File: src/rtl/shift_pkg.sv
// shift_pkg: mode and FSM state encodings shared by the sequential shifter.
package shift_pkg;
  localparam logic [1:0] MODE_SLL = 2'b00;
  localparam logic [1:0] MODE_SRL = 2'b01;
  localparam logic [1:0] MODE_SRA = 2'b10;
  localparam logic [1:0] MODE_ROR = 2'b11;
  typedef enum logic [1:0] {
    ST_IDLE = 2'b00,
    ST_RUN  = 2'b01,
    ST_DONE = 2'b10
  } state_t;
endpackage

File: src/rtl/shift_step.sv
// shift_step: combinational single-step shift of up to STEP positions under a given mode.
module shift_step
  import shift_pkg::*;
#(
  parameter int STEP = 4,
  localparam int KW = $clog2(STEP) + 1
) (
  input  logic [31:0]   val_i,
  input  logic [1:0]    mode_i,
  input  logic [KW-1:0] k_i,
  output logic [31:0]   val_o
);
  // A left shift by 32 yields zero, so ROR with k=0 degrades cleanly to the identity.
  always_comb
    val_o = (mode_i == MODE_SLL) ? val_i << k_i
          : (mode_i == MODE_SRL) ? val_i >> k_i
          : (mode_i == MODE_SRA) ? 32'($signed(val_i) >>> k_i)
          : (val_i >> k_i) | (val_i << (6'd32 - 6'(k_i)));
endmodule

File: src/rtl/shift_unit_seq.sv
// shift_unit_seq: multi-cycle SLL/SRL/SRA/ROR shifter, up to STEP positions per cycle,
// with start/busy/done handshake.
module shift_unit_seq
  import shift_pkg::*;
#(
  parameter int STEP = 4
) (
  input  logic        clk,
  input  logic        rst_n,
  input  logic        start,
  input  logic [1:0]  mode,
  input  logic [4:0]  amt,
  input  logic [31:0] data_in,
  output logic        busy,
  output logic        done,
  output logic [31:0] result
);
  localparam int KW = $clog2(STEP) + 1;
  state_t      state_q, state_d;
  logic [31:0] work_q, step_val, result_q;
  logic [4:0]  rem_q, rem_d;
  logic [5:0]  rem_w;
  logic [1:0]  mode_q;
  logic [KW-1:0] k;
  // Widen rem so the STEP=32 comparison does not wrap.
  assign rem_w = {1'b0, rem_q};
  assign k     = (rem_w < 6'(STEP)) ? KW'(rem_w) : KW'(STEP);
  assign rem_d = rem_q - 5'(k);
  shift_step #(.STEP(STEP)) u_step (
    .val_i (work_q),
    .mode_i(mode_q),
    .k_i   (k),
    .val_o (step_val)
  );
  always_ff @(posedge clk)
    if (!rst_n) state_q <= ST_IDLE;
    else        state_q <= state_d;
  always_comb
    state_d = (state_q == ST_RUN) ? ((rem_d == 5'd0) ? ST_DONE : ST_RUN)
            : (start ? ST_RUN : ST_IDLE);
  always_comb begin
    busy = (state_q == ST_RUN);
    done = (state_q == ST_DONE);
  end
  // result is captured on the edge entering DONE so it is valid during the done pulse.
  always_ff @(posedge clk)
    if (!rst_n) begin
      work_q   <= '0;
      rem_q    <= '0;
      mode_q   <= MODE_SLL;
      result_q <= '0;
    end else if (state_q != ST_RUN && start) begin
      work_q <= data_in;
      rem_q  <= amt;
      mode_q <= mode;
    end else if (state_q == ST_RUN) begin
      work_q <= step_val;
      rem_q  <= rem_d;
      if (rem_d == 5'd0) result_q <= step_val;
    end
  assign result = result_q;
endmodule
File: config.mk
export PLATFORM = ihp-sg13g2
export DESIGN_NAME = shift_unit_seq
export DESIGN_NICKNAME = d
export VERILOG_FILES = /design/src/rtl/shift_pkg.sv /design/src/rtl/shift_step.sv /design/src/rtl/shift_unit_seq.sv
export SDC_FILE = /design/constraint.sdc
export NUM_CORES = 1
export LEC_CHECK = 0
export BUFFER_PORTS_ARGS = -buffer_cell sg13g2_buf_4
export CORE_MARGIN = 35
export CORE_UTILIZATION = 29
export CTS_BUF_LIST = sg13g2_buf_8
export CTS_CLUSTER_DIAMETER = 40
export DETAILED_ROUTE_END_ITERATION = 7
export PLACE_DENSITY = 0.5
export SLEW_MARGIN = 40
export SYNTH_ARGS = -nofsm -noshare
export SYNTH_HDL_FRONTEND = slang
export SYNTH_SLANG_ARGS = --single-unit
File: constraint.sdc
create_clock -name clk -period 1.2 [get_ports clk]
set_input_delay 0.24 -clock clk [delete_from_list [all_inputs] [get_ports clk]]
set_output_delay 0.24 -clock clk [all_outputs]
set_load 0.01 [all_outputs]
==> impl_metrics.csv, run 1 <==
group,metric,value,unit
placed_design,placed_cells,1059,
finish,diodes,0,
worst_hold_path,hp-class,"input port to flop",
detailed_routing,wl_metal3,16700,um
grt,grt_pass1_wl,52500,um
timing,timing.final.hold_violations,0,
worst_setup_path,r2r_start,"rem_q[4]",
worst_hold_path,min_delay_path_depth,3,
synthesis,netlist_area,10800,sq um
detailed_routing,drc,0,
timing,setup_violations,64,
finish,drive_gt1_share,26.6,%
detailed_routing,wl_per_cell,31.0,um
finish,final_common_cell,"buf_1",
detailed_routing,wl_metal2,17100,um
worst_setup_path,critPathMaxFanout,8,
job,cap_viol_max_count,0,
timing,finalClockSkew,0.0118,ns
worst_setup_path,reg2reg_setup_slack,-0.28,ns
clock_tree,clockRootBuffer,"buf_8",
finish,final_nets,1171,
synthesis,synth_cell_types,31,
power,power.total,8.44,mW
detailed_routing,vias,6962,
timing,fmax,674,MHz
floorplanning,num_rows,50,
power,seq_power_share,45.3,%
timing,tightest_slew,0.264,ns
floorplanning,die_y,263,um
timing,rsz0062_at_grt,"true",
clock_tree,cts_hold_buf,0,
power,p_comb_share,33.5,%
synthesis,ys_seq_elements,73,
clock_tree,clock_latency,0.24,ns
timing,drv_fanout,1,
power,p_int,6.13,mW
status,status,"finished with violations",
timing,setup_slack,-0.283,ns
grt,grt_max_degree,17,
grt,grt_usage,6.66,%
worst_hold_path,hp-start,"data_in[26]",
placed_design,numPortBuffers,75,
floorplanning,initial_utilization,29.6,%
finish,fill_cells,2348,
worst_setup_path,start_kind,"flop",
detailed_routing,finalWirelength,35100,um
synthesis,syn_avg_cell_area,14.3,sq um
worst_setup_path,end_kind,"flop",
detailed_routing,viasPerCell,6.14,
floorplanning,taps,0,
placed_design,place_ws,-0.325,ns
synthesis,synth-main-ff-cell,"dfrbpq_1",
detailed_routing,first_iter_violations,408,
status,violations,"fanout limit, setup timing",
detailed_routing,wl_metal4,1410,um
worst_setup_path,crit-reg2reg-capture,"work_q[9]",
timing,period_minus_slack,1.48,ns
floorplanning,io-pin-count,76,
synthesis,netlist_instances,758,
floorplanning,die_area,69200,sq um
power,clock_power_share,21.2,%
placed_design,gp_congestion,0.487,
clock_tree,clkTransAtPathRegs,0.04,ns
synthesis,synth_area_leaders,"dfrbpq_1 (33%), mux4_1 (7.8%), o21ai_1 (7.2%)",
power,power.switching,2.31,mW
worst_setup_path,cp.arrival,1.60,ns
timing,finalMaxSlewViolations,0,
worst_setup_path,r2r_cells,11,
power,powerDensity,534,nW/um^2
grt,grt_antenna_before_repair,0,
synthesis,synth_warnings,1,
finish,final_cell_mix,"buf_1 (165), buf_4 (99), o21ai_1 (86), nand2_1 (75), tiehi (73)",
synthesis,yosysTopAreaCell,"dfrbpq_1",
worst_hold_path,worstHoldEndpoint,"work_q[26]",
timing,period_share,124,%
timing,slew_headroom,89.5,%
floorplanning,core,36500,sq um
worst_setup_path,crit_required,1.31,ns
clock_tree,htree_levels,4,
floorplanning,fp.dieW,263,um
clock_tree,cts_buffers,17,
placed_design,dp_hpwl,28000,um
power,power.share.switching,27.4,%
detailed_routing,topRoutingLayerUsed,"Metal4",
grt,grt_pass1_vias,7176,
detailed_routing,ant_nets,0,
clock_tree,cts_tree,"built",
finish,synthToLayoutAreaGrowth,46.2,%
synthesis,yosysSeqAreaShare,33.1,%
finish,postLayoutCoreUtil,43.3,%
clock_tree,cts_buffer_depth,2,
finish,stdcell_count,1134,
worst_setup_path,worst-setup-path-type,"flop to flop",
synthesis,synth_top_area_share,33.1,%
power,ir_worst_vdd,0.0123,V
clock_tree,clock-sinks,73,
grt,grt.overflow.total,0,
detailed_routing,firstDrtPassIters,5,
timing,finalSetupTns,-12.11,ns
power,power_leakage,1390,nW
synth_stat cells (3+ instances only):
cell / n
buf_4: 8
nand4_1: 12
buf_8: 4
a22oi_1: 21
a21o_1: 6
nand2_1: 87
nor3_1: 8
buf_1: 71
a21oi_1: 85
nor2_2: 3
and2_1: 8
nor4_1: 4
nor2_1: 34
and3_1: 7
inv_1: 12
buf_2: 25
nand2b_1: 24
o21ai_1: 86
nand3_1: 57
nor2b_1: 12
mux4_1: 22
dfrbpq_1: 73
a221oi_1: 46
or2_1: 4
mux2_1: 30
sequential cells by signal, summed over array words and instances, names as in the netlist:
signal / cells
mode_q: 2
work_q: 32
result: 32
state_q: 2
rem_q: 5
layout make-up:
| cell class | instances | area [sq um] | area share (%) |
|---|---|---|---|
| Sequential cell | 73 | 3580 | 22.7 |
| Multi-Input combinational cell | 563 | 6460 | 40.8 |
| Timing Repair Buffer | 388 | 4720 | 29.9 |
| Clock inverter | 7 | 38.1 | 0.241 |
| Clock buffer | 17 | 401 | 2.54 |
| Inverter | 13 | 74.4 | 0.471 |
| Tie cell | 73 | 530 | 3.35 |
logic make-up (layout without fill, tap and decap cells):
family          count (synthesis)  in the layout  share of synthesized area [%]
other cells                     1             73                         0.0672
simple gates                  267            267                           21.2
mux                            52             52                           12.8
buf+inv                       121            425                           9.49
flops                          73             73                           33.1
compound gates                244            244                           23.3
worst max-delay path by stage:
stage | from | to | slack, ns | cells after the start
finish | rem_q[4] | work_q[9] | -0.28 | 11
global route | rem_q[3] | work_q[18] | -0.34 | 9
CTS | rem_q[3] | result[4] | -0.22 | 10
detailed placement | rem_q[0] | work_q[29] | -0.32 | 8
global placement | rem_q[0] | result[29] | -0.33 | 8
floorplan | rem_q[4] | result[11] | -0.11 | 8
timing repair:
item	CTS	global route
setup endpoints to repair	67	69
gates resized for setup	91	55
pin swaps	60	50
setup buffers	44	18
gates cloned	0	0
per-stage QoR:
step                hold WS (ns)  instance area [sq um]
floorplan                  0.292                  11400
global placement           0.286                  14000
detailed placement         0.287                  14000
CTS                        0.154                  15300
global route               0.152                  15800
finish                     0.175                  15800
critical path: stages (launching register included):
cell      delay, ns
dfrbpq_2       0.19
buf_8          0.07
nor3_2         0.13
buf_2          0.11
nand2_2        0.07
buf_8          0.10
buf_4          0.08
buf_16         0.08
mux4_1         0.19
o21ai_1        0.09
o21ai_1        0.13
nor2b_1        0.12
per-layer routing:
layer   vias to the layer above  GRT usage (%)
Metal5                        -              0
Metal3                      221           11.5
Metal2                     3216           15.5
Metal1                     3525              -
Metal4                        0        0.00615
power groups by stage:
| stage | Combinational (mW) | Clock (mW) | Sequential (mW) |
|---|---|---|---|
| global route | 3.07 | 1.94 | 3.85 |
| detailed placement | 2.38 | 0 | 3.85 |
| floorplan | 1.38 | 0 | 3.71 |
| global placement | 2.38 | 0 | 3.85 |
| CTS | 2.64 | 1.84 | 3.82 |
| finish | 2.83 | 1.79 | 3.83 |
No activity file was read; power rests on OpenSTA's default activity.
==> inputs of run 2 (changes only) <==
--- a/config.mk
+++ b/config.mk
@@ -6,11 +6,11 @@
 export NUM_CORES = 1
 export LEC_CHECK = 0
 export BUFFER_PORTS_ARGS = -buffer_cell sg13g2_buf_4
-export CORE_MARGIN = 35
 export CORE_UTILIZATION = 29
 export CTS_BUF_LIST = sg13g2_buf_8
 export CTS_CLUSTER_DIAMETER = 40
 export DETAILED_ROUTE_END_ITERATION = 7
+export MAX_ROUTING_LAYER = Metal4
 export PLACE_DENSITY = 0.5
 export SLEW_MARGIN = 40
 export SYNTH_ARGS = -nofsm -noshare
==> impl_metrics.csv, run 2 (synthesis gave the netlist of run 1 again) <==
group,metric,value,unit
detailed_routing,wl_per_cell,30.6,um
finish,synthToLayoutAreaGrowth,45.5,%
worst_setup_path,reg2reg_setup_slack,-0.22,ns
clock_tree,clock_latency,0.23,ns
grt,grt_pass1_wl,50700,um
clock_tree,cts_buffer_depth,2,
worst_setup_path,cp_cell_sequence,"or3_2 > nor2_2 > buf_8 > buf_1 > mux4_1 > nor2_2 > or3_1 > a221oi_1",
timing,setup_violations,65,
status,status,"finished with violations",
placed_design,place_ws,-0.275,ns
worst_setup_path,critPathMaxStageDelay,0.23,ns
power,clock_power_share,20.9,%
timing,slew_headroom,89.9,%
worst_setup_path,end_kind,"flop",
status,violations,"fanout limit, setup timing",
worst_setup_path,cpMostUsedCell,"nor2_2",
timing,setup_slack,-0.225,ns
placed_design,dp_hpwl,27400,um
placed_design,gp_congestion,0.630,
power,powerDensity,534,nW/um^2
finish,diodes,0,
job,cap_viol_max_count,0,
worst_setup_path,start_kind,"flop",
placed_design,placed_cells,1052,
detailed_routing,vias,7000,
power,power.total,8.39,mW
detailed_routing,first_iter_violations,555,
detailed_routing,ant_nets,0,
power,power_leakage,1390,nW
detailed_routing,wl_metal4,1920,um
floorplanning,io-pin-count,76,
worst_setup_path,crit_required,1.29,ns
timing,rsz0062_at_grt,"true",
clock_tree,cts_buffers,17,
worst_hold_path,min_delay_path_depth,3,
floorplanning,core,36400,sq um
worst_setup_path,cp.arrival,1.51,ns
worst_setup_path,critPathMaxFanout,6,
timing,period_share,119,%
worst_hold_path,hp-start,"mode[0]",
power,power.share.switching,27.2,%
grt,grt_usage,11.9,%
floorplanning,taps,0,
finish,finalInstanceArea,15700,sq um
finish,stdcell_count,1118,
grt,grt_antenna_before_repair,0,
worst_setup_path,critPathSlowestCell,"or3_2",
timing,drv_fanout,1,
placed_design,placed_cell_area,14000,sq um
floorplanning,die_y,228,um
clock_tree,cts_hold_buf,0,
grt,grt_pass1_vias,6987,
worst_setup_path,r2r_start,"rem_q[2]",
floorplanning,fp.dieW,228,um
detailed_routing,drc,0,
worst_setup_path,r2r_cells,8,
detailed_routing,viasPerCell,6.26,
timing,period_minus_slack,1.42,ns
power,power.switching,2.28,mW
clock_tree,cts_tree,"built",
grt,grt.overflow.total,0,
worst_hold_path,hp-class,"input port to flop",
floorplanning,initial_utilization,29.7,%
floorplanning,die_area,52000,sq um
timing,finalMaxSlewViolations,0,
detailed_routing,firstDrtPassIters,5,
finish,final_nets,1155,
worst_hold_path,worstHoldEndpoint,"mode_q[0]",
floorplanning,num_rows,50,
clock_tree,htree_levels,4,
power,ir_worst_vdd,0.0135,V
detailed_routing,finalWirelength,34200,um
detailed_routing,wl_metal2,16500,um
grt,grt_max_degree,17,
clock_tree,clock-sinks,73,
timing,timing.final.hold_violations,0,
detailed_routing,wl_metal3,15800,um
power,p_comb_share,33.4,%
power,p_int,6.11,mW
worst_setup_path,crit-reg2reg-capture,"work_q[21]",
timing,fmax,702,MHz
worst_setup_path,worst-setup-path-type,"flop to flop",
finish,final_common_cell,"buf_1",
power,seq_power_share,45.7,%
placed_design,numPortBuffers,75,
clock_tree,clkTransAtPathRegs,0.03,ns
clock_tree,clockRootBuffer,"buf_8",
finish,drive_gt1_share,26.0,%
finish,final_cell_mix,"buf_1 (162), buf_4 (96), o21ai_1 (86), nand2_1 (73), tiehi (73)",
timing,whs,0.175,ns
timing,finalClockSkew,0.00297,ns
finish,fill_cells,2304,
timing,tightest_slew,0.253,ns
run 2: cell count changes in the layout (fill, tap and decap cells not counted), sizes merged:
cell	change
buf	-16
run 2: worst max-delay path by stage:
stage	start	slack [ns]	cells after the start	to
3_3_place_gp	rem_q[2]	-0.27	8	work_q[21]
3_5_place_dp	rem_q[4]	-0.27	8	work_q[21]
5_1_grt	rem_q[3]	-0.30	9	result[4]
2_1_floorplan	rem_q[4]	-0.11	8	result[11]
6_report	rem_q[2]	-0.22	8	work_q[21]
4_1_cts	rem_q[3]	-0.19	7	work_q[18]
run 2: cell type report:
type / instances / area, sq um / area share [%]
multi-input cells: 563 / 6460 / 41.1
inverters: 13 / 72.6 / 0.462
repair buffers: 372 / 4640 / 29.5
clock buffers: 17 / 401 / 2.55
flip-flops and latches: 73 / 3580 / 22.8
tie cells: 73 / 530 / 3.37
clock inverters: 7 / 38.1 / 0.242
run 2: worst max-delay path, delay by kind of cell (launching register included):
kind            cells  cell delay (ns)
mux                 1             0.18
simple gates        4             0.54
compound gates      1             0.16
buf+inv             2             0.20
flops               1             0.19
run 2: routing by layer:
layer,share of wire (%),global-route usage (%)
Metal4,5.6,0.396
Metal2,48,20.0
Metal5,0,-
Metal3,46,14.7
run 2: through the flow:
step,util (%),TNS [ns]
2_1_floorplan,-,-1.38
3_3_place_gp,38.6,-10.44
3_5_place_dp,38.6,-11.22
4_1_cts,41.2,-8.30
5_1_grt,43.2,-14.63
6_report,43.2,-10.21
run 2: repair_timing:
action                     in CTS  in global routing
pin swaps                      43                 68
setup buffers                  17                 32
hold endpoints to repair        0                  0
setup endpoints to repair      66                 66
gates resized for setup        60                 81
run 2: power by group through the flow:
stage	Clock, mW	Combinational, mW	Sequential [mW]
after CTS	1.80	2.52	3.83
final	1.76	2.80	3.83
after floorplan	0	1.38	3.71
after detailed placement	0	2.36	3.85
after global placement	0	2.37	3.86
after global routing	1.91	3.02	3.86
==> inputs of run 3 (changes only) <==
--- a/config.mk
+++ b/config.mk
@@ -7,7 +7,6 @@
 export LEC_CHECK = 0
 export BUFFER_PORTS_ARGS = -buffer_cell sg13g2_buf_4
 export CORE_UTILIZATION = 29
-export CTS_BUF_LIST = sg13g2_buf_8
 export CTS_CLUSTER_DIAMETER = 40
 export DETAILED_ROUTE_END_ITERATION = 7
 export MAX_ROUTING_LAYER = Metal4
==> impl_metrics.csv, run 3 (synthesis gave the netlist of run 1 again) <==
group,metric,value,unit
power,ir_worst_vdd,0.0466,V
timing,timing.final.hold_violations,0,
finish,final_cell_mix,"buf_1 (151), buf_4 (96), o21ai_1 (86), nand2_1 (75), tiehi (73)",
timing,period_minus_slack,1.47,ns
grt,grt_antenna_before_repair,0,
detailed_routing,drc,0,
status,status,"finished with violations",
worst_setup_path,start_kind,"flop",
grt,grt_pass1_vias,7016,
power,powerDensity,593,nW/um^2
clock_tree,clock-sinks,73,
timing,period_share,122,%
detailed_routing,vias,6940,
timing,drv_fanout,1,
timing,fmax,681,MHz
floorplanning,die_y,228,um
floorplanning,io-pin-count,76,
floorplanning,initial_utilization,29.7,%
finish,final_nets,1146,
placed_design,gp_congestion,0.630,
placed_design,placed_cell_area,14000,sq um
job,cap_viol_max_count,0,
clock_tree,clkTransAtPathRegs,0.03,ns
clock_tree,cts_buffers,17,
worst_setup_path,critPathMaxFanout,5,
power,p_comb_share,29.3,%
timing,finalMaxSlewViolations,0,
grt,grt_max_degree,17,
detailed_routing,wl_per_cell,30.7,um
worst_setup_path,worst-setup-path-type,"flop to flop",
timing,setup_violations,62,
worst_hold_path,hp-class,"input port to flop",
timing,slew_headroom,90.3,%
finish,fill_cells,2265,
clock_tree,cts_buffer_depth,2,
detailed_routing,finalWirelength,34000,um
placed_design,dp_hpwl,27400,um
worst_setup_path,cp_cell_sequence,"or3_2 > nor2_2 > buf_8 > buf_8 > buf_16 > mux4_1 > a221oi_1 > buf_2 > a21oi_2",
power,clock_power_share,30.4,%
worst_setup_path,end_kind,"flop",
floorplanning,fp.dieW,228,um
power,p_int,7.06,mW
floorplanning,core,36400,sq um
detailed_routing,first_iter_violations,451,
finish,diodes,0,
timing,finalClockSkew,0.00642,ns
detailed_routing,firstDrtPassIters,4,
worst_setup_path,cp.arrival,1.65,ns
placed_design,numPortBuffers,75,
power,power.switching,2.44,mW
worst_setup_path,critPathSlowestCell,"or3_2",
finish,finalInstanceArea,16000,sq um
clock_tree,htree_levels,4,
finish,synthToLayoutAreaGrowth,48.1,%
clock_tree,cts_tree,"built",
detailed_routing,wl_metal4,2030,um
power,power_leakage,1390,nW
finish,postLayoutCoreUtil,44.0,%
detailed_routing,wl_metal3,15700,um
worst_setup_path,crit_required,1.38,ns
worst_setup_path,cpMostUsedCell,"buf_8",
status,violations,"fanout limit, setup timing",
finish,drive_gt1_share,26.7,%
detailed_routing,viasPerCell,6.26,
worst_setup_path,critPathMaxStageDelay,0.24,ns
timing,setup_slack,-0.269,ns
floorplanning,taps,0,
clock_tree,clockRootBuffer,"buf_8",
clock_tree,clock_latency,0.30,ns
timing,tightest_slew,0.244,ns
floorplanning,die_area,52000,sq um
grt,grt_pass1_wl,51100,um
grt,grt_usage,12.0,%
power,power.share.switching,25.7,%
power,seq_power_share,40.4,%
detailed_routing,wl_metal2,16300,um
floorplanning,num_rows,50,
timing,rsz0062_at_grt,"true",
grt,grt.overflow.total,0,
placed_design,place_ws,-0.275,ns
finish,final_common_cell,"buf_1",
detailed_routing,ant_nets,0,
[run 3: worst max-delay path: cells and delay by family (launching register included)]
family / cells / cell delay, ns
AOI/OAI and AO/OA: 2 / 0.21
buffers and inverters: 4 / 0.38
DFF: 1 / 0.19
muxes: 1 / 0.21
and+or+nand+nor: 2 / 0.34
[run 3: final timing paths]
path | start | slack [ns] | depth (start not counted) | to
max | rem_q[2] | -0.27 | 9 | work_q[18]
max reg2reg | rem_q[2] | -0.27 | 9 | work_q[18]
min | mode[0] | 0.11 | 3 | mode_q[0]
min reg2reg | result[26] | 0.29 | 2 | result[26]
[run 3: repair_timing]
action                                  4_1_cts  5_1_grt
endpoints found under the setup margin       66       65
setup buffers                                20       19
gates resized for setup                      70       62
hold buffers                                  0        0
endpoints found under the hold margin         0        0
pin swaps                                    50       66
[run 3: layer usage]
metal   up-vias  share of wire, %  GRT usage (%)
Metal2     3184                48           20.3
Metal4        0               6.0          0.429
Metal1     3471                 -              -
Metal5        -                 0              -
Metal3      285                46           14.7
[run 3: cell type report]
class                   count  area, sq um  area share (%)
clock inverters             7         38.1           0.238
flip-flops and latches     73         3580            22.4
multi-input cells         563         6480            40.5
inverters                  13         74.4           0.465
tie cells                  73          530            3.31
clock buffers              17          749            4.68
repair buffers            363         4550            28.4
[run 3: stage by stage]
step                total power [mW]  cells  TNS (ns)  hold slack (ns)
floorplan                       5.09    830     -1.38            0.292
global placement                6.23   1052    -10.44            0.281
detailed placement              6.22   1052    -11.22            0.283
CTS                             9.35   1095     -7.86           0.0823
global route                    9.91   1109    -14.30           0.0862
finish                          9.50   1109     -9.86            0.107
[run 3: power by group through the flow]
stage / sequential (mW) / clock [mW] / combinational [mW]
2_1_floorplan: 3.71 / 0 / 1.38
3_3_place_gp: 3.86 / 0 / 2.37
3_5_place_dp: 3.85 / 0 / 2.36
4_1_cts: 3.83 / 2.94 / 2.58
5_1_grt: 3.86 / 3.05 / 3.00
6_report: 3.83 / 2.88 / 2.78
